`src/rtl/mipszy_imem_encoder.sv`:
```
// Program loader for the mipszy core: encodes symbolic instructions into MIPS words and streams them into imem.
// Optional zero-fill of the unused tail of imem is enabled with `define MIPSZY_FILL_NOP_EN.
module mipszy_imem_encoder #(
    parameter int unsigned IM_DEPTH = 64,
    parameter int unsigned ADDR_W   = 6
) (
    input  logic              clk,
    input  logic              rst,
    input  logic              in_valid,
    output logic              in_ready,
    input  logic [2:0]        in_op,
    input  logic [4:0]        in_rs,
    input  logic [4:0]        in_rt,
    input  logic [4:0]        in_rd,
    input  logic [15:0]       in_imm,
    input  logic              in_last,
    output logic              im_we,
    output logic [ADDR_W-1:0] im_addr,
    output logic [31:0]       im_wd,
    output logic              cpu_hold,
    output logic              done,
    output logic              err,
    output logic [ADDR_W:0]   count
);

    localparam int unsigned CNT_W = ADDR_W + 1;
    localparam logic [ADDR_W-1:0] LAST_ADDR = ADDR_W'(IM_DEPTH - 1);

    localparam logic [2:0] OP_LW   = 3'd0;
    localparam logic [2:0] OP_SW   = 3'd1;
    localparam logic [2:0] OP_ADDI = 3'd2;
    localparam logic [2:0] OP_ADD  = 3'd3;
    localparam logic [2:0] OP_SUB  = 3'd4;
    localparam logic [2:0] OP_BEQ  = 3'd5;

    localparam logic [5:0] OPC_LW   = 6'b100011;
    localparam logic [5:0] OPC_SW   = 6'b101011;
    localparam logic [5:0] OPC_ADDI = 6'b001000;
    localparam logic [5:0] OPC_BEQ  = 6'b000100;
    localparam logic [5:0] OPC_R    = 6'b000000;
    localparam logic [5:0] FN_ADD   = 6'b100000;
    localparam logic [5:0] FN_SUB   = 6'b100010;

    typedef enum logic [2:0] {
        S_LOAD  = 3'd0,
        S_WRITE = 3'd1,
`ifdef MIPSZY_FILL_NOP_EN
        S_FILL  = 3'd2,
`endif
        S_DONE  = 3'd3,
        S_ERR   = 3'd4
    } state_t;

    state_t              state_q, state_d;
    logic [ADDR_W-1:0]   wptr_q, wptr_d;
    logic [CNT_W-1:0]    count_q, count_d;
    logic                last_q, last_d;
    logic                in_ready_q, in_ready_d;
    logic                im_we_q, im_we_d;
    logic [ADDR_W-1:0]   im_addr_q, im_addr_d;
    logic [31:0]         im_wd_q, im_wd_d;
    logic                cpu_hold_q, cpu_hold_d;
    logic                done_q, done_d;
    logic                err_q, err_d;

    logic [31:0]         enc_word;
    logic                enc_legal;
    logic                full;

    // Instruction encoder; unused fields per format are simply not referenced.
    always_comb begin
        enc_word  = '0;
        enc_legal = 1'b1;
        case (in_op)
            OP_LW:   enc_word = {OPC_LW,   in_rs, in_rt, in_imm};
            OP_SW:   enc_word = {OPC_SW,   in_rs, in_rt, in_imm};
            OP_ADDI: enc_word = {OPC_ADDI, in_rs, in_rt, in_imm};
            OP_BEQ:  enc_word = {OPC_BEQ,  in_rs, in_rt, in_imm};
            OP_ADD:  enc_word = {OPC_R, in_rs, in_rt, in_rd, 5'd0, FN_ADD};
            OP_SUB:  enc_word = {OPC_R, in_rs, in_rt, in_rd, 5'd0, FN_SUB};
            default: enc_legal = 1'b0;
        endcase
    end

    assign full = (wptr_q == LAST_ADDR);

    // Next-state logic; output registers are loaded from the state being entered.
    always_comb begin
        state_d = state_q;
        wptr_d  = wptr_q;
        count_d = count_q;
        last_d  = last_q;
        im_wd_d = '0;
        case (state_q)
            S_LOAD: begin
                if (in_valid) begin
                    if (enc_legal) begin
                        state_d = S_WRITE;
                        last_d  = in_last;
                        im_wd_d = enc_word;
                    end else begin
                        state_d = S_ERR;
                    end
                end
            end
            S_WRITE: begin
                wptr_d  = wptr_q + ADDR_W'(1);
                count_d = count_q + CNT_W'(1);
                if (last_q || full) begin
`ifdef MIPSZY_FILL_NOP_EN
                    state_d = full ? S_DONE : S_FILL;
`else
                    state_d = S_DONE;
`endif
                end else begin
                    state_d = S_LOAD;
                end
            end
`ifdef MIPSZY_FILL_NOP_EN
            S_FILL: begin
                wptr_d  = wptr_q + ADDR_W'(1);
                count_d = count_q + CNT_W'(1);
                if (full) begin
                    state_d = S_DONE;
                end
            end
`endif
            S_DONE:  state_d = S_DONE;
            S_ERR:   state_d = S_ERR;
            default: state_d = S_ERR;
        endcase

        in_ready_d = (state_d == S_LOAD);
`ifdef MIPSZY_FILL_NOP_EN
        im_we_d    = (state_d == S_WRITE) || (state_d == S_FILL);
`else
        im_we_d    = (state_d == S_WRITE);
`endif
        im_addr_d  = wptr_d;
        cpu_hold_d = (state_d != S_DONE);
        done_d     = (state_d == S_DONE);
        err_d      = (state_d == S_ERR);
    end

    always_ff @(posedge clk) begin
        if (rst) begin
            state_q    <= S_LOAD;
            wptr_q     <= '0;
            count_q    <= '0;
            last_q     <= 1'b0;
            in_ready_q <= 1'b1;
            im_we_q    <= 1'b0;
            im_addr_q  <= '0;
            im_wd_q    <= '0;
            cpu_hold_q <= 1'b1;
            done_q     <= 1'b0;
            err_q      <= 1'b0;
        end else begin
            state_q    <= state_d;
            wptr_q     <= wptr_d;
            count_q    <= count_d;
            last_q     <= last_d;
            in_ready_q <= in_ready_d;
            im_we_q    <= im_we_d;
            im_addr_q  <= im_addr_d;
            im_wd_q    <= im_wd_d;
            cpu_hold_q <= cpu_hold_d;
            done_q     <= done_d;
            err_q      <= err_d;
        end
    end

    assign in_ready = in_ready_q;
    assign im_we    = im_we_q;
    assign im_addr  = im_addr_q;
    assign im_wd    = im_wd_q;
    assign cpu_hold = cpu_hold_q;
    assign done     = done_q;
    assign err      = err_q;
    assign count    = count_q;

endmodule

```
`config.mk`:
```
export PLATFORM = asap7
export DESIGN_NAME = mipszy_imem_encoder
export DESIGN_NICKNAME = d
export VERILOG_FILES = /design/src/rtl/mipszy_imem_encoder.sv
export SDC_FILE = /design/constraint.sdc
export NUM_CORES = 1
export LEC_CHECK = 0
export BUFFER_PORTS_ARGS = -buffer_cell BUFx3_ASAP7_75t_R
export CORE_ASPECT_RATIO = 1.2
export CORE_MARGIN = 1
export CORE_UTILIZATION = 45
export CORNER = BC
export CTS_CLUSTER_SIZE = 8
export DETAILED_ROUTE_END_ITERATION = 6
export HOLD_SLACK_MARGIN = 12.0
export PLACE_DENSITY = 0.74
export REMOVE_ABC_BUFFERS = 1
export SYNTH_ARGS = -nofsm -noshare
export SYNTH_HDL_FRONTEND = slang
export SYNTH_SLANG_ARGS = --single-unit
```
`constraint.sdc`:
```
# times in ps, capacitances in fF
create_clock -name clk -period 350 [get_ports clk]
set_clock_uncertainty 5 [all_clocks]
set_input_delay 52.5 -clock clk [delete_from_list [all_inputs] [get_ports clk]]
set_output_delay 52.5 -clock clk [all_outputs]
set_load 0.5 [all_outputs]
```
After elaboration in Yosys (flattened, before gate mapping)
Cells that the tools add are included.
{ "totals": {"ff_bits": 54, "output_inout_bits": 50, "wordCells": 40, "inputBits": 38} }
{ "classes": {"n_mux": 6, "n_bitwise": 3, "add_sub_neg": 2, "eq_ne": 12, "reduce_logical": 7} }
{ "op_table": {"columns": ["op", "count"], "rows": [
  ["$pmux 32 s6", 1],
  ["$eq 3x2->1 const B", 4],
  ["$eq 3x1->1 const B", 3],
  ["$eq 3x3->1 const B", 3],
  ["$logic_not 3->1", 3],
  ["$pmux 3 s3", 1],
  ["$add 7x1->7 const B", 1],
  ["$add 6x1->6 const B", 1],
  ["$eq 6x6->1 const B", 1],
  ["$mux 3", 2],
  ["$reduce_or 6->1", 1],
  ["$reduce_or 4->1", 1],
  ["$ne 3x2->1 const B", 1],
  ["$not 1->1", 3],
  ["$reduce_and 3->1", 1],
  ["$mux 2", 1],
  ["$logic_or 1x1->1", 1],
  ["$mux 1", 1]
]} }

Depth between registers and ports, before layout
Gate-level depths: netlist of run 1.
{ "depth": {"ltp_word": 7, "depth_mapped": 6, "ltp_nobuf": 4} }

Worst setup path after synthesis of run 1
Ideal clock, no wire load.
{ "synth_path": {"path_kind": "input to register", "from": "in in_op[1]", "to": "reg im_wd_q[0], in the netlist im_wd[0]", "setup_time_ps": 15.0, "t_arrival_ps": 160.4, "n_path_buf": 2, "slack_ps": 169.6, "t_required_ps": 330.0, "path_stages": 6, "cell_sequence": "BUFx2 -> NAND2x1 -> AND3x1 -> OA211x2 -> BUFx3 -> AND2x2"} }
{ "synth_between": {"elab_chain_len": 5, "elab_cells_between_ends": 11, "classes_between": "eq/ne (5); mux (2); bitwise (1); reduce/logical (3)"} }
{ "synth_rtl": {"columns": ["item", "line", "text"], "rows": [
  ["start, declared", "11", "input logic [2:0] in_op,"],
  ["$eq 3x3->1 (tied with other cells)", "74", "case (in_op)"],
  ["$reduce_or 6->1 (no line)", null, null],
  ["$mux 1", "74", null],
  ["$not 1->1 (no line)", null, null],
  ["$reduce_or 4->1 (no line)", null, null],
  ["end signal, assigned", "166", "im_wd_q <= im_wd_d;"],
  ["end, declared", "61", "logic [31:0] im_wd_q, im_wd_d;"]
]} }
Several ways; a longest one is shown, not always the timed one.
A chain may end at the register's enable or synchronous reset.

Worst setup path in the final report of run 1
{ "layout_path": {"from": "reg state_q[0]", "to": "reg im_wd_q[10], in the netlist im_wd[10]"} }
{ "layout_between": {"elab_chain_len": 3} }
{ "layout_rtl": {"columns": ["item", "line", "text"], "rows": [
  ["start, declared", "54", "state_t state_q, state_d;"],
  ["start signal, assigned", "159", "state_q <= state_d;"],
  ["$logic_not 3->1", "94", "case (state_q)"],
  ["$not 1->1 (no line)", null, null],
  ["$reduce_or 4->1 (no line)", null, null]
]} }
Every way passes these cells.

==> results of run 1 <==
-- through the flow --
step | hold slack [ps] | area [um2] | setup WS [ps] | util [%]
CTS | 14.73 | 38.45 | 113.6 | 61.04
detailed placement | 43.68 | 37.54 | 97.41 | 59.61
global route | 13.11 | 38.45 | 106.5 | 61.04
global placement | 42.99 | 37.54 | 98.59 | 59.61
finish | 15.65 | 38.45 | 114.4 | 61.04
floorplan | 41.01 | 28.15 | 135.3 | -
-- area by class of cell --
type / instances / share of cell area, %
Inverter: 55 / 6.257
Multi-Input combinational cell: 116 / 29.69
Timing Repair Buffer: 87 / 19.76
Clock buffer: 8 / 2.162
Tap cell: 64 / 4.854
Sequential cell: 49 / 37.16
Tie cell: 1 / 0.1138
-- critical path, stage by stage, from the launching register on --
cell      delay, ps
DFFHQNx1         65
AND4x1           34
AND3x1           58
OA211x2          41
AND2x2           19
-- timing repair --
item | 4_1_cts | 5_1_grt
gates resized for setup | 0 | 0
hold buffers | 1 | 0
endpoints found under the hold margin | 1 | 0
-- cells by family (layout without fill, tap and decap cells) --
logic type	count (synthesis)	in the layout	synth area share, %
AOI/OAI and AO/OA	27	27	10.53
xor gates and xnor gates	5	5	2.746
buffers and inverters	68	150	11.83
DFF	49	49	48.93
other	1	1	0.1498
and+or+nand+nor	84	84	25.81
-- state kept, by name, indices dropped and copies added (netlist names) --
signal,cells
im_wd,29
count,7
cpu_hold,1
last_q,1
im_we,1
in_ready,1
im_addr,6
state_q,3
-- power by group through the flow --
stage | clock network, mW | registers (mW) | logic (mW)
2_1_floorplan | 0 | 0.232 | 0.0292
3_3_place_gp | 0 | 0.232 | 0.0563
3_5_place_dp | 0 | 0.232 | 0.0565
4_1_cts | 0.119 | 0.224 | 0.0570
5_1_grt | 0.124 | 0.224 | 0.0593
6_report | 0.117 | 0.224 | 0.0565
-- synthesized netlist by cell type --
cell type  instances
INVx1             55
DFFHQNx1          49
AND2x2            34
AND3x1            17
OA21x2            12
NAND2x1           11
BUFx2             10
AO22x1             5
OR2x2              5
OR3x1              5
OA211x2            4
OR4x1              4
XNOR2x2            4
AND4x1             3
AOI21x1            2
BUFx3              2
NOR2x1             2
OAI21x1            2
OR5x1              2
AO21x1             1
AOI211x1           1
BUFx6f             1
OR4x2              1
TIELOx1            1
XOR2x2             1
-- how the worst max path moves through the flow --
stage	end
after floorplan	im_wd[0]
after global placement	im_wd[10]
after detailed placement	im_wd[6]
after CTS	im_wd[10]
after global routing	im_wd[10]
final	im_wd[10]
-- routing by layer --
layer | vias to the layer above | global-route usage [%] | wire length, um
M7 | - | 0 | 0
M6 | 0 | 0 | 0
M5 | 0 | 4.331 | 46
M4 | 45 | 2.979 | 53
M3 | 117 | 10.85 | 200
M2 | 956 | 13.02 | 199
M1 | 874 | - | -
==> impl_results.html, run 1 <==
<table>
<tr><th>Metric</th><th>Value</th></tr>
<tr><th colspan="2">STA</th></tr>
<tr><td>Worst-Margin Slew</td><td>107.0 ps</td></tr>
<tr><td>Achievable Freq</td><td>approximately 4.2 GHz</td></tr>
<tr><td>Headroom to the max-slew limit</td><td>~67%</td></tr>
<tr><td>Final number of max-transition violations</td><td>0</td></tr>
<tr><td>Number of hold-slack violations in the final timing report</td><td>0</td></tr>
<tr><td>Time the worst path needs with I/O delays and setup</td><td>~240 ps</td></tr>
<tr><td>Setup TNS after final layout</td><td>0 ps</td></tr>
<tr><td>Final Cycle Share</td><td>between 60% and 70%</td></tr>
<tr><td>RSZ-0062 raised after global routing</td><td>false</td></tr>
<tr><td>Number of setup violations in the final report</td><td>0</td></tr>
<tr><th colspan="2">Synthesis</th></tr>
<tr><td>Syn Area/Cell</td><td>about 0.12 um2</td></tr>
<tr><td>Cell type with the largest total area after synthesis</td><td>DFFHQNx1</td></tr>
<tr><td>Number of standard cells after synthesis</td><td>about 230</td></tr>
<tr><td>Sequential cell area fraction in the yosys report</td><td>48.93%</td></tr>
<tr><td>Count of different cell masters after synthesis</td><td>25</td></tr>
<tr><td>Share of the synthesized area in the top cell type</td><td>48.93%</td></tr>
<tr><td>Number of warnings reported in the yosys synthesis log</td><td>1</td></tr>
<tr><td>Ranking of synthesized cells by area</td><td>DFFHQNx1 (49%), AND2x2 (10%), INVx1 (8.2%)</td></tr>
<tr><td>Cell Area, Synth</td><td>between 20 and 30 um2</td></tr>
<tr><td>FF+latch count, synth</td><td>around 50</td></tr>
<tr><th colspan="2">Route</th></tr>
<tr><td>Final wirelength</td><td>~500 um</td></tr>
<tr><td>Remaining number of nets flagged by the antenna check after routing</td><td>0</td></tr>
<tr><td>Vias per Instance</td><td>5.242</td></tr>
<tr><td>Final routed wire length divided by cell count</td><td>~1.3 um</td></tr>
<tr><td>Number of design-rule violations left by the first detailed-router iteration</td><td>~40</td></tr>
<tr><td>Length of the first detailed-routing pass in iterations</td><td>2</td></tr>
<tr><td>DRC violations left</td><td>0</td></tr>
<tr><td>Via count</td><td>1992</td></tr>
<tr><th colspan="2">Setup path</th></tr>
<tr><td>Depth of the most critical reg-to-reg path</td><td>4</td></tr>
<tr><td>Register-to-register setup slack</td><td>114 ps</td></tr>
<tr><td>Critical-path maximum fanout</td><td>22</td></tr>
<tr><td>Kind of critical path</td><td>register to register</td></tr>
<tr><td>Critical path endpoint category</td><td>register</td></tr>
<tr><td>CP Launch Point</td><td>state_q[0]</td></tr>
<tr><td>Kind of start point of the critical path</td><td>register</td></tr>
<tr><td>Launch instance of the worst register-to-register path</td><td>state_q[0]</td></tr>
<tr><td>Critical path data arrival time</td><td>~260 ps</td></tr>
<tr><td>Capture instance of the worst register-to-register path</td><td>im_wd[10]</td></tr>
<tr><td>Data required, critical path</td><td>between 300 and 400 ps</td></tr>
<tr><th colspan="2">Global route</th></tr>
<tr><td>Wire length of the first global-routing pass</td><td>809 um</td></tr>
<tr><td>Number of global-route vias before repair</td><td>around 1900</td></tr>
<tr><td>Total congestion overflow</td><td>0</td></tr>
<tr><td>Total routing usage reported by global routing</td><td>6.267%</td></tr>
<tr><td>Pin count of the biggest net entering global routing</td><td>23</td></tr>
<tr><th colspan="2">Cells and area</th></tr>
<tr><td>Area growth syn-to-layout</td><td>31.65%</td></tr>
<tr><td>Highest-count cells in the layout ignoring fill and taps</td><td>BUFx3 (86), INVx1 (55), DFFHQNx1 (49)</td></tr>
<tr><td>Most common library cell in the layout ignoring fill and taps</td><td>BUFx3</td></tr>
<tr><td>Multi-input gate area in the final layout</td><td>approximately 11 um2</td></tr>
<tr><td>Number of non-filler instances in the completed layout</td><td>between 300 and 400</td></tr>
<tr><td>Ratio of cells with drive above 1 in the final layout</td><td>between 40% and 50%</td></tr>
<tr><td>Area used by sequential logic in the layout</td><td>14.29 um2</td></tr>
<tr><td>Number of filler instances in the final layout</td><td>between 300 and 400</td></tr>
<tr><td>Number of nets in the layout</td><td>353</td></tr>
<tr><td>Number of antenna cells inserted</td><td>0</td></tr>
<tr><th colspan="2">CTS</th></tr>
<tr><td>Number of sinks on the clock net</td><td>49</td></tr>
<tr><td>Clock Tree Root</td><td>BUFx2</td></tr>
<tr><td>Clock tree from TritonCTS</td><td>built</td></tr>
<tr><td>Num CTS Buffers</td><td>5</td></tr>
<tr><td>Worst-Skew Late Latency</td><td>between 40 and 50 ps</td></tr>
<tr><td>Clock transition at the registers of the reported paths</td><td>31 ps</td></tr>
<tr><td>CTS H-tree lvls</td><td>2</td></tr>
<tr><td>Post-CTS Setup Bufs</td><td>0</td></tr>
<tr><td>Buffer levels on the longest clock path</td><td>2</td></tr>
<tr><th colspan="2">Floorplan</th></tr>
<tr><td>Initial cell density of the core</td><td>between 40% and 50%</td></tr>
<tr><td>Area enclosed by the die boundary</td><td>between 100 and 150 um2</td></tr>
<tr><td>Die extent in y</td><td>10.82 um</td></tr>
<tr><td>Core area</td><td>between 60 and 70 um2</td></tr>
<tr><td>Number of primary I/O pins</td><td>between 80 and 90</td></tr>
<tr><td>FP Rows</td><td>32</td></tr>
<tr><td>Die span in x</td><td>9.353 um</td></tr>
<tr><th colspan="2">Pwr</th></tr>
<tr><td>Clock share of power</td><td>around 30%</td></tr>
<tr><td>Leakage</td><td>around 26 nW</td></tr>
<tr><td>Power Density</td><td>between 10000 and 15000 mW/mm2</td></tr>
<tr><td>Overall power</td><td>about 0.40 mW</td></tr>
<tr><td>Cell-internal power</td><td>roughly 0.31 mW</td></tr>
<tr><td>Power dissipated by switching net loads</td><td>between 0.09 and 0.1 mW</td></tr>
<tr><td>Share of power burned in combinational logic</td><td>roughly 14%</td></tr>
<tr><td>Sw frac</td><td>a little under a quarter</td></tr>
<tr><td>Peak supply drop</td><td>~2600 uV</td></tr>
<tr><td>Part of the total power dissipated in sequential elements</td><td>approximately 56%</td></tr>
<tr><th colspan="2">Placed design</th></tr>
<tr><td>RePlAce Congestion</td><td>approximately 0.49</td></tr>
<tr><td>Number of buffers inserted by port buffering</td><td>86</td></tr>
<tr><td>Post-DP HPWL</td><td>slightly below 400 um</td></tr>
<tr><td>Post-Place Cells</td><td>between 300 and 400</td></tr>
<tr><th colspan="2">Status</th></tr>
<tr><td>Status</td><td>completed</td></tr>
<tr><th colspan="2">Worst hold path</th></tr>
<tr><td>Destination of the worst hold path</td><td>im_wd[19]</td></tr>
<tr><td>Type of the worst min-delay path</td><td>primary input to register</td></tr>
<tr><td>Worst hold stages</td><td>2</td></tr>
<tr><td>Worst hold path startpoint</td><td>in_rt[3]</td></tr>
<tr><th colspan="2">Job</th></tr>
<tr><td># Max-Cap Violations</td><td>0</td></tr>
</table>
(Power assumes the default switching activity.)
==> run 2: changes to the inputs <==
--- a/config.mk
+++ b/config.mk
@@ -13,7 +13,7 @@
 export CTS_CLUSTER_SIZE = 8
 export DETAILED_ROUTE_END_ITERATION = 6
 export HOLD_SLACK_MARGIN = 12.0
-export PLACE_DENSITY = 0.74
+export PLACE_DENSITY = 0.77
 export REMOVE_ABC_BUFFERS = 1
 export SYNTH_ARGS = -nofsm -noshare
 export SYNTH_HDL_FRONTEND = slang
==> constraint.sdc (replaced) <==
# times in ps, capacitances in fF
create_clock -name clk -period 200 [get_ports clk]
set_clock_uncertainty 5 [all_clocks]
set_input_delay 30 -clock clk [delete_from_list [all_inputs] [get_ports clk]]
set_output_delay 30 -clock clk [all_outputs]
set_load 0.5 [all_outputs]
==> run 2 against run 1 <==
Against the previous run:
- worst hold slack worse by 2.3 ps
- non-clock buffer count increased by 53
- critical endpoint is now im_wd[28]
- core utilization increased by 6.2 points
- clock power up 78%
- first-iteration DRC count down 37%
- cell count increased by 14%
- sequential power up 75%
- sequential share of layout area decreased by 3.4 points
- critical path depth rose by 1
- cell area grew 10%
==> impl_results.html, run 2 (synthesis results as in run 1) <==
<table>
<tr><th>Metric</th><th>Value</th></tr>
<tr><th colspan="2">Setup path</th></tr>
<tr><td>Kind of critical path</td><td>register to register</td></tr>
<tr><td>Data required, critical path</td><td>roughly 230 ps</td></tr>
<tr><td>Depth of the most critical reg-to-reg path</td><td>5</td></tr>
<tr><td>Capture instance of the worst register-to-register path</td><td>im_wd[28]</td></tr>
<tr><td>Critical path endpoint category</td><td>register</td></tr>
<tr><td>Register-to-register setup slack</td><td>16 ps</td></tr>
<tr><td>Kind of start point of the critical path</td><td>register</td></tr>
<tr><td>Launch instance of the worst register-to-register path</td><td>state_q[0]</td></tr>
<tr><td>Critical-path maximum fanout</td><td>20</td></tr>
<tr><td>Critical path data arrival time</td><td>between 200 and 250 ps</td></tr>
<tr><th colspan="2">Worst hold path</th></tr>
<tr><td>Worst hold stages</td><td>3</td></tr>
<tr><td>Type of the worst min-delay path</td><td>primary input to register</td></tr>
<tr><td>Destination of the worst hold path</td><td>last_q</td></tr>
<tr><td>Worst hold path startpoint</td><td>in_last</td></tr>
<tr><th colspan="2">Route</th></tr>
<tr><td>Via count</td><td>~2300</td></tr>
<tr><td>Remaining number of nets flagged by the antenna check after routing</td><td>0</td></tr>
<tr><td>Final wirelength</td><td>between 500 and 600 um</td></tr>
<tr><td>Final routed wire length divided by cell count</td><td>about 1.3 um</td></tr>
<tr><td>Length of the first detailed-routing pass in iterations</td><td>2</td></tr>
<tr><td>Routed wire length on M3</td><td>roughly 270 um</td></tr>
<tr><td>Number of design-rule violations left by the first detailed-router iteration</td><td>26</td></tr>
<tr><td>DRC violations left</td><td>0</td></tr>
<tr><td>Vias per Instance</td><td>around 5.3</td></tr>
<tr><td>M4 WL post-DR</td><td>roughly 47 um</td></tr>
<tr><td>Routed length on M2</td><td>between 200 and 250 um</td></tr>
<tr><td>Top routing layer in use</td><td>M5</td></tr>
<tr><th colspan="2">Cells and area</th></tr>
<tr><td>Area growth syn-to-layout</td><td>45.08%</td></tr>
<tr><td>Multi-input gate area in the final layout</td><td>approximately 11 um2</td></tr>
<tr><td>Number of nets in the layout</td><td>just over 400</td></tr>
<tr><td>Area used by sequential logic in the layout</td><td>approximately 14 um2</td></tr>
<tr><td>Number of filler instances in the final layout</td><td>between 300 and 400</td></tr>
<tr><td>Highest-count cells in the layout ignoring fill and taps</td><td>BUFx3 (90), INVx1 (55), BUFx2 (55)</td></tr>
<tr><td>Number of flip-flops in the largest register</td><td>29</td></tr>
<tr><td>Core occupancy in the finished layout</td><td>between 60% and 70%</td></tr>
<tr><td>Most common library cell in the layout ignoring fill and taps</td><td>BUFx3</td></tr>
<tr><td>Number of antenna cells inserted</td><td>0</td></tr>
<tr><td>Ratio of cells with drive above 1 in the final layout</td><td>56.64%</td></tr>
<tr><td>Final instance area</td><td>42.37 um2</td></tr>
<tr><th colspan="2">Global route</th></tr>
<tr><td>Pin count of the biggest net entering global routing</td><td>21</td></tr>
<tr><td>Wire length of the first global-routing pass</td><td>959 um</td></tr>
<tr><td>Total congestion overflow</td><td>0</td></tr>
<tr><td>Number of global-route vias before repair</td><td>between 2000 and 2500</td></tr>
<tr><td>Total routing usage reported by global routing</td><td>7.364%</td></tr>
<tr><th colspan="2">Floorplan</th></tr>
<tr><td>Die span in x</td><td>9.353 um</td></tr>
<tr><td>Die extent in y</td><td>around 11 um</td></tr>
<tr><td>Core area</td><td>62.99 um2</td></tr>
<tr><td>Number of primary I/O pins</td><td>88</td></tr>
<tr><td>Initial cell density of the core</td><td>between 40% and 50%</td></tr>
<tr><td>Area enclosed by the die boundary</td><td>around 100 um2</td></tr>
<tr><td>FP Rows</td><td>32</td></tr>
<tr><th colspan="2">STA</th></tr>
<tr><td>Final Cycle Share</td><td>between 90% and 100%</td></tr>
<tr><td>Headroom to the max-slew limit</td><td>between 80% and 90%</td></tr>
<tr><td>Worst-Margin Slew</td><td>approximately 54 ps</td></tr>
<tr><td>Number of hold-slack violations in the final timing report</td><td>0</td></tr>
<tr><td>RSZ-0062 raised after global routing</td><td>false</td></tr>
<tr><td>Achievable Freq</td><td>roughly 5.4 GHz</td></tr>
<tr><td>Time the worst path needs with I/O delays and setup</td><td>around 180 ps</td></tr>
<tr><td>Number of setup violations in the final report</td><td>0</td></tr>
<tr><td>Final number of max-transition violations</td><td>0</td></tr>
<tr><th colspan="2">Pwr</th></tr>
<tr><td>Leakage</td><td>~28 nW</td></tr>
<tr><td>Power dissipated by switching net loads</td><td>between 0.15 and 0.2 mW</td></tr>
<tr><td>Overall power</td><td>a little over 0.7 mW</td></tr>
<tr><td>Share of power burned in combinational logic</td><td>between 10% and 20%</td></tr>
<tr><td>Clock share of power</td><td>28.7%</td></tr>
<tr><td>Sw frac</td><td>between 20% and 30%</td></tr>
<tr><td>Peak supply drop</td><td>3841 uV</td></tr>
<tr><td>Power Density</td><td>about 17000 mW/mm2</td></tr>
<tr><td>Cell-internal power</td><td>around 0.55 mW</td></tr>
<tr><td>Part of the total power dissipated in sequential elements</td><td>a little over half</td></tr>
<tr><th colspan="2">Job</th></tr>
<tr><td># Max-Cap Violations</td><td>0</td></tr>
<tr><th colspan="2">Status</th></tr>
<tr><td>Status</td><td>completed</td></tr>
<tr><th colspan="2">Placed design</th></tr>
<tr><td>Number of buffers inserted by port buffering</td><td>86</td></tr>
<tr><td>Post-DP HPWL</td><td>between 400 and 500 um</td></tr>
<tr><td>Placed Instance Area</td><td>about 38 um2</td></tr>
<tr><td>RePlAce Congestion</td><td>a little under 0.5</td></tr>
<tr><th colspan="2">CTS</th></tr>
<tr><td>CTS resizes</td><td>0</td></tr>
<tr><td>Clock transition at the registers of the reported paths</td><td>30 ps</td></tr>
<tr><td>Clock tree from TritonCTS</td><td>built</td></tr>
<tr><td>CTS H-tree lvls</td><td>2</td></tr>
<tr><td>Clock Tree Root</td><td>BUFx2</td></tr>
<tr><td>Num CTS Buffers</td><td>5</td></tr>
<tr><td>Worst-Skew Late Latency</td><td>roughly 40 ps</td></tr>
<tr><td>Buffer levels on the longest clock path</td><td>2</td></tr>
<tr><td>Number of sinks on the clock net</td><td>49</td></tr>
</table>
-- run 2: repair_timing --
| item | 4_1_cts | 5_1_grt |
|---|---|---|
| endpoints found under the hold margin | 27 | 0 |
| setup buffers | 0 | 0 |
| hold buffers | 50 | 0 |
-- run 2: power by group through the flow --
stage / Sequential [mW] / Combinational [mW] / Clock (mW)
after floorplan: 0.406 / 0.0510 / 0
after global placement: 0.406 / 0.102 / 0
after detailed placement: 0.406 / 0.102 / 0
after CTS: 0.391 / 0.124 / 0.210
after global routing: 0.392 / 0.130 / 0.219
final: 0.391 / 0.124 / 0.208
-- run 2: per-layer routing --
layer / GRT usage [%] / up-vias
M7: 0 / -
M6: 0 / 0
M5: 3.941 / 0
M4: 2.496 / 47
M3: 14.93 / 117
M2: 14.70 / 1130
M1: - / 980
-- run 2: how the worst max path moves through the flow --
stage | start | to | slack [ps] | depth (start not counted)
3_5_place_dp | im_addr[2] | in_ready | 26 | 4
6_report | state_q[0] | im_wd[28] | 16 | 5
5_1_grt | state_q[0] | im_wd[28] | 13 | 5
4_1_cts | state_q[0] | im_wd[28] | 16 | 5
3_3_place_gp | im_addr[2] | in_ready | 27 | 4
2_1_floorplan | state_q[0] | im_wd[0] | -15 | 4
-- run 2: layout make-up --
cell class                 instances  share of cell area [%]
sequential                        49                   33.72
inverter                          55                   5.678
timing repair buffer             140                   27.19
tap                               64                   4.405
multi-input combinational        116                   26.94
tie                                1                  0.1032
clock buffer                       8                   1.961
-- run 2: stage by stage --
step                      instances  hold WS (ps)  worst slack [ps]  TNS, ps
after floorplan                 221         21.40            -14.61   -142.6
after global placement          375         37.03             26.91        0
after detailed placement        375         36.71             25.92        0
after CTS                       433         12.41             15.84        0
after global routing            433         12.35             12.51        0
final                           433         13.38             16.13        0
-- run 2: critical path: stages, from the launching register on --
cell and delay [ps]:
DFFHQNx1 55, AND4x1 31, AND3x1 23, BUFx3 27, AND4x1 24, BUFx2 13
==> run 3: changes to the inputs <==
--- a/config.mk
+++ b/config.mk
@@ -5,6 +5,7 @@
 export SDC_FILE = /design/constraint.sdc
 export NUM_CORES = 1
 export LEC_CHECK = 0
+export ABC_AREA = 1
 export BUFFER_PORTS_ARGS = -buffer_cell BUFx3_ASAP7_75t_R
 export CORE_ASPECT_RATIO = 1.2
 export CORE_MARGIN = 1
@@ -13,7 +14,7 @@
 export CTS_CLUSTER_SIZE = 8
 export DETAILED_ROUTE_END_ITERATION = 6
 export HOLD_SLACK_MARGIN = 12.0
-export PLACE_DENSITY = 0.77
+export PLACE_DENSITY_LB_ADDON = 0.15
 export REMOVE_ABC_BUFFERS = 1
 export SYNTH_ARGS = -nofsm -noshare
 export SYNTH_HDL_FRONTEND = slang
==> run 3 against run 2 <==
Against the previous run:
- synthesized cell count down 3.8%
- count of clock-buffer cells in the layout down 1
- total power up 4.4%
- sequential cell count unchanged
- register-to-register slack better by 7 ps
- worst hold slack about the same
- routed wire length down 1.2%
- via count down 2.0%
- core utilization up 2.8 points
- first-iteration DRC count down 38%
- critical endpoint is now im_wd[27]
- highest routed layer unchanged
==> impl_results.html, run 3 <==
<table>
<tr><th>Metric</th><th>Value</th></tr>
<tr><th colspan="2">Synthesis</th></tr>
<tr><td>Number of standard cells after synthesis</td><td>~230</td></tr>
<tr><td>Proportion of register bits with asynchronous set or reset after synthesis</td><td>0%</td></tr>
<tr><td>Leading post-synthesis cells by instance count</td><td>INVx1 (52), DFFHQNx1 (49), NAND2x1 (29)</td></tr>
<tr><td>Most frequently used cell type in the post-synthesis netlist</td><td>INVx1</td></tr>
<tr><td>Number of warnings reported in the yosys synthesis log</td><td>1</td></tr>
<tr><td>Sequential cell area fraction in the yosys report</td><td>48.88%</td></tr>
<tr><td>Share of the synthesized area in the top cell type</td><td>between 40% and 50%</td></tr>
<tr><td>FF+latch count, synth</td><td>between 40 and 50</td></tr>
<tr><td>Syn Area/Cell</td><td>between 0.1 and 0.15 um2</td></tr>
<tr><td>Count of different cell masters after synthesis</td><td>27</td></tr>
<tr><td>Cell Area, Synth</td><td>roughly 29 um2</td></tr>
<tr><td>Cell type with the largest total area after synthesis</td><td>DFFHQNx1</td></tr>
<tr><td>Ranking of synthesized cells by area</td><td>DFFHQNx1 (49%), NAND2x1 (8.7%), INVx1 (7.8%)</td></tr>
<tr><td>Top FF cell, synth</td><td>DFFHQNx1</td></tr>
<tr><th colspan="2">Route</th></tr>
<tr><td>Remaining number of nets flagged by the antenna check after routing</td><td>0</td></tr>
<tr><td>Via count</td><td>approximately 2200</td></tr>
<tr><td>Routed wire length on M3</td><td>283 um</td></tr>
<tr><td>Number of design-rule violations left by the first detailed-router iteration</td><td>16</td></tr>
<tr><td>M4 WL post-DR</td><td>~61 um</td></tr>
<tr><td>Final wirelength</td><td>between 500 and 600 um</td></tr>
<tr><td>Length of the first detailed-routing pass in iterations</td><td>4</td></tr>
<tr><td>Top routing layer in use</td><td>M5</td></tr>
<tr><td>DRC violations left</td><td>0</td></tr>
<tr><td>Vias per Instance</td><td>about 5</td></tr>
<tr><td>Routed length on M2</td><td>between 150 and 200 um</td></tr>
<tr><td>Final routed wire length divided by cell count</td><td>1.283 um</td></tr>
<tr><th colspan="2">Setup path</th></tr>
<tr><td>Data required, critical path</td><td>roughly 230 ps</td></tr>
<tr><td>Capture instance of the worst register-to-register path</td><td>im_wd[27]</td></tr>
<tr><td>Depth of the most critical reg-to-reg path</td><td>6</td></tr>
<tr><td>Crit path largest cell delay</td><td>48 ps</td></tr>
<tr><td>Register-to-register setup slack</td><td>approximately 23 ps</td></tr>
<tr><td>Cell breakdown of the critical path</td><td>AND3x2, NAND3x2, NOR2x2, BUFx6f, AND3x1, BUFx2</td></tr>
<tr><td>Kind of critical path</td><td>register to register</td></tr>
<tr><td>Critical path endpoint category</td><td>register</td></tr>
<tr><td>Critical-path maximum fanout</td><td>17</td></tr>
<tr><td>Launch instance of the worst register-to-register path</td><td>state_q[0]</td></tr>
<tr><td>Kind of start point of the critical path</td><td>register</td></tr>
<tr><td>Number of buffer and inverter stages on the critical path</td><td>2</td></tr>
<tr><td>Top delay family on crit path</td><td>simple AND/OR/NAND/NOR gates</td></tr>
<tr><td>Slowest cell on crit path</td><td>DFFHQNx1</td></tr>
<tr><td>Critical path data arrival time</td><td>about 210 ps</td></tr>
<tr><th colspan="2">Global route</th></tr>
<tr><td>Number of global-route vias before repair</td><td>between 2000 and 2500</td></tr>
<tr><td>Total congestion overflow</td><td>0</td></tr>
<tr><td>Wire length of the first global-routing pass</td><td>between 900 and 1000 um</td></tr>
<tr><td>Total routing usage reported by global routing</td><td>under 10%</td></tr>
<tr><td>Pin count of the biggest net entering global routing</td><td>18</td></tr>
<tr><th colspan="2">Job</th></tr>
<tr><td># Max-Cap Violations</td><td>0</td></tr>
<tr><th colspan="2">CTS</th></tr>
<tr><td>Buffer levels on the longest clock path</td><td>2</td></tr>
<tr><td>CTS H-tree lvls</td><td>2</td></tr>
<tr><td>Post-CTS Setup Bufs</td><td>0</td></tr>
<tr><td>Clock tree from TritonCTS</td><td>built</td></tr>
<tr><td>Clock transition at the registers of the reported paths</td><td>approximately 32 ps</td></tr>
<tr><td>Hold-fix buffer count after cts</td><td>70</td></tr>
<tr><td>CTS resizes</td><td>0</td></tr>
<tr><td>Worst-Skew Late Latency</td><td>42 ps</td></tr>
<tr><td>Num CTS Buffers</td><td>5</td></tr>
<tr><td>Number of sinks on the clock net</td><td>49</td></tr>
<tr><td>Clock Tree Root</td><td>BUFx2</td></tr>
<tr><th colspan="2">Placed design</th></tr>
<tr><td>Number of buffers inserted by port buffering</td><td>86</td></tr>
<tr><td>Post-DP HPWL</td><td>between 400 and 500 um</td></tr>
<tr><td>Worst slack at placement</td><td>31.42 ps</td></tr>
<tr><td>RePlAce Congestion</td><td>0.5366</td></tr>
<tr><th colspan="2">Worst hold path</th></tr>
<tr><td>Type of the worst min-delay path</td><td>primary input to register</td></tr>
<tr><td>Destination of the worst hold path</td><td>im_we</td></tr>
<tr><td>Worst hold stages</td><td>3</td></tr>
<tr><td>Worst hold path startpoint</td><td>rst</td></tr>
<tr><th colspan="2">Cells and area</th></tr>
<tr><td>Most common library cell in the layout ignoring fill and taps</td><td>BUFx3</td></tr>
<tr><td>Number of flip-flops in the largest register</td><td>29</td></tr>
<tr><td>Area growth syn-to-layout</td><td>50.97%</td></tr>
<tr><td>Ratio of cells with drive above 1 in the final layout</td><td>between 50% and 60%</td></tr>
<tr><td>Highest-count cells in the layout ignoring fill and taps</td><td>BUFx3 (88), BUFx2 (76), INVx1 (52)</td></tr>
<tr><td>Number of nets in the layout</td><td>420</td></tr>
<tr><td>Number of antenna cells inserted</td><td>0</td></tr>
<tr><th colspan="2">Pwr</th></tr>
<tr><td>Power Density</td><td>~17000 mW/mm2</td></tr>
<tr><td>Overall power</td><td>approximately 0.75 mW</td></tr>
<tr><td>Peak supply drop</td><td>between 4000 and 5000 uV</td></tr>
<tr><td>Leakage</td><td>between 20 and 30 nW</td></tr>
<tr><th colspan="2">Floorplan</th></tr>
<tr><td>Area enclosed by the die boundary</td><td>about 100 um2</td></tr>
<tr><td>Die span in x</td><td>slightly above 9 um</td></tr>
<tr><td>Die extent in y</td><td>approximately 11 um</td></tr>
<tr><td>Core area</td><td>around 63 um2</td></tr>
<tr><td>Number of primary I/O pins</td><td>88</td></tr>
<tr><td>FP Rows</td><td>32</td></tr>
<tr><td>Initial cell density of the core</td><td>approximately 46%</td></tr>
<tr><th colspan="2">STA</th></tr>
<tr><td>Fin worst setup slack</td><td>between 20 and 25 ps</td></tr>
<tr><td>Time the worst path needs with I/O delays and setup</td><td>approximately 180 ps</td></tr>
<tr><td>Final Cycle Share</td><td>88.59%</td></tr>
<tr><td>Worst hold slack</td><td>13.38 ps</td></tr>
<tr><td>Number of setup violations in the final report</td><td>0</td></tr>
<tr><td>RSZ-0062 raised after global routing</td><td>false</td></tr>
<tr><td>Final number of max-transition violations</td><td>0</td></tr>
<tr><td>Headroom to the max-slew limit</td><td>about three quarters</td></tr>
<tr><td>Achievable Freq</td><td>5.644 GHz</td></tr>
<tr><td>Setup TNS after final layout</td><td>0 ps</td></tr>
<tr><td>Worst-Margin Slew</td><td>around 78 ps</td></tr>
<tr><td>Number of hold-slack violations in the final timing report</td><td>0</td></tr>
<tr><th colspan="2">Status</th></tr>
<tr><td>Status</td><td>completed</td></tr>
</table>
## run 3: changes by cell type after synthesis, moves of 5 or more
| cell | delta |
|---|---|
| NAND2x1 | +18 |
| NOR2x1 | +10 |
| OA21x2 | -9 |
| AND2x2 | -17 |
| OR3x1 | -5 |
| AO22x1 | -5 |
| AOI21x1 | +6 |
| AND3x4 | +5 |
## run 3: worst max path at each step
stage	start	to	slack, ps	cells after the start
after floorplan	state_q[2]	im_wd[11]	15	5
after global placement	state_q[0]	im_wd[8]	33	5
after detailed placement	state_q[0]	im_wd[8]	31	5
after CTS	state_q[0]	im_wd[27]	21	6
after global routing	state_q[0]	im_wd[27]	14	6
final	state_q[0]	im_wd[27]	23	6
## run 3: layer usage
layer | global-route usage, % | vias to the layer above
M7 | 0 | -
M5 | 3.811 | 0
M6 | 0 | 0
M4 | 4.267 | 53
M2 | 13.00 | 1076
M1 | - | 966
M3 | 15.91 | 133
## run 3: metrics by stage
stage,instances,util (%),cell area (um2)
after floorplan,215,-,28.33
after global placement,368,60.39,38.04
after detailed placement,368,60.39,38.04
after CTS,445,69.95,44.06
after global routing,446,70.07,44.13
final,446,70.07,44.13
## run 3: area by class of cell
cell class / instances / area [um2]
Inverter: 56 / 2.522
Tie cell: 1 / 0.04374
Tap cell: 64 / 1.866
Clock buffer: 7 / 0.9185
Timing Repair Buffer: 160 / 13.02
Sequential cell: 49 / 14.29
Multi-Input combinational cell: 109 / 11.47
Fill cell: 332 / 18.85
## run 3: cells by family after synthesis
logic type	after synthesis	share of synthesized area [%]
XOR/XNOR	1	0.5486
AND/OR/NAND/NOR	86	30.27
buffers and inverters	66	11.72
AO/OA/AOI/OAI	22	8.429
flip-flops	49	48.88
other	1	0.1496
## run 3: tightest hold or removal path: stages
cell and delay [ps]:
BUFx2 10, BUFx3 13, NOR2x2 15
## run 3: power by group
group | switching, mW | internal, mW | total [mW]
sequential | 0.00595 | 0.385 | 0.391
clock | 0.116 | 0.113 | 0.229
combinational | 0.0559 | 0.0783 | 0.134
total | 0.178 | 0.576 | 0.754
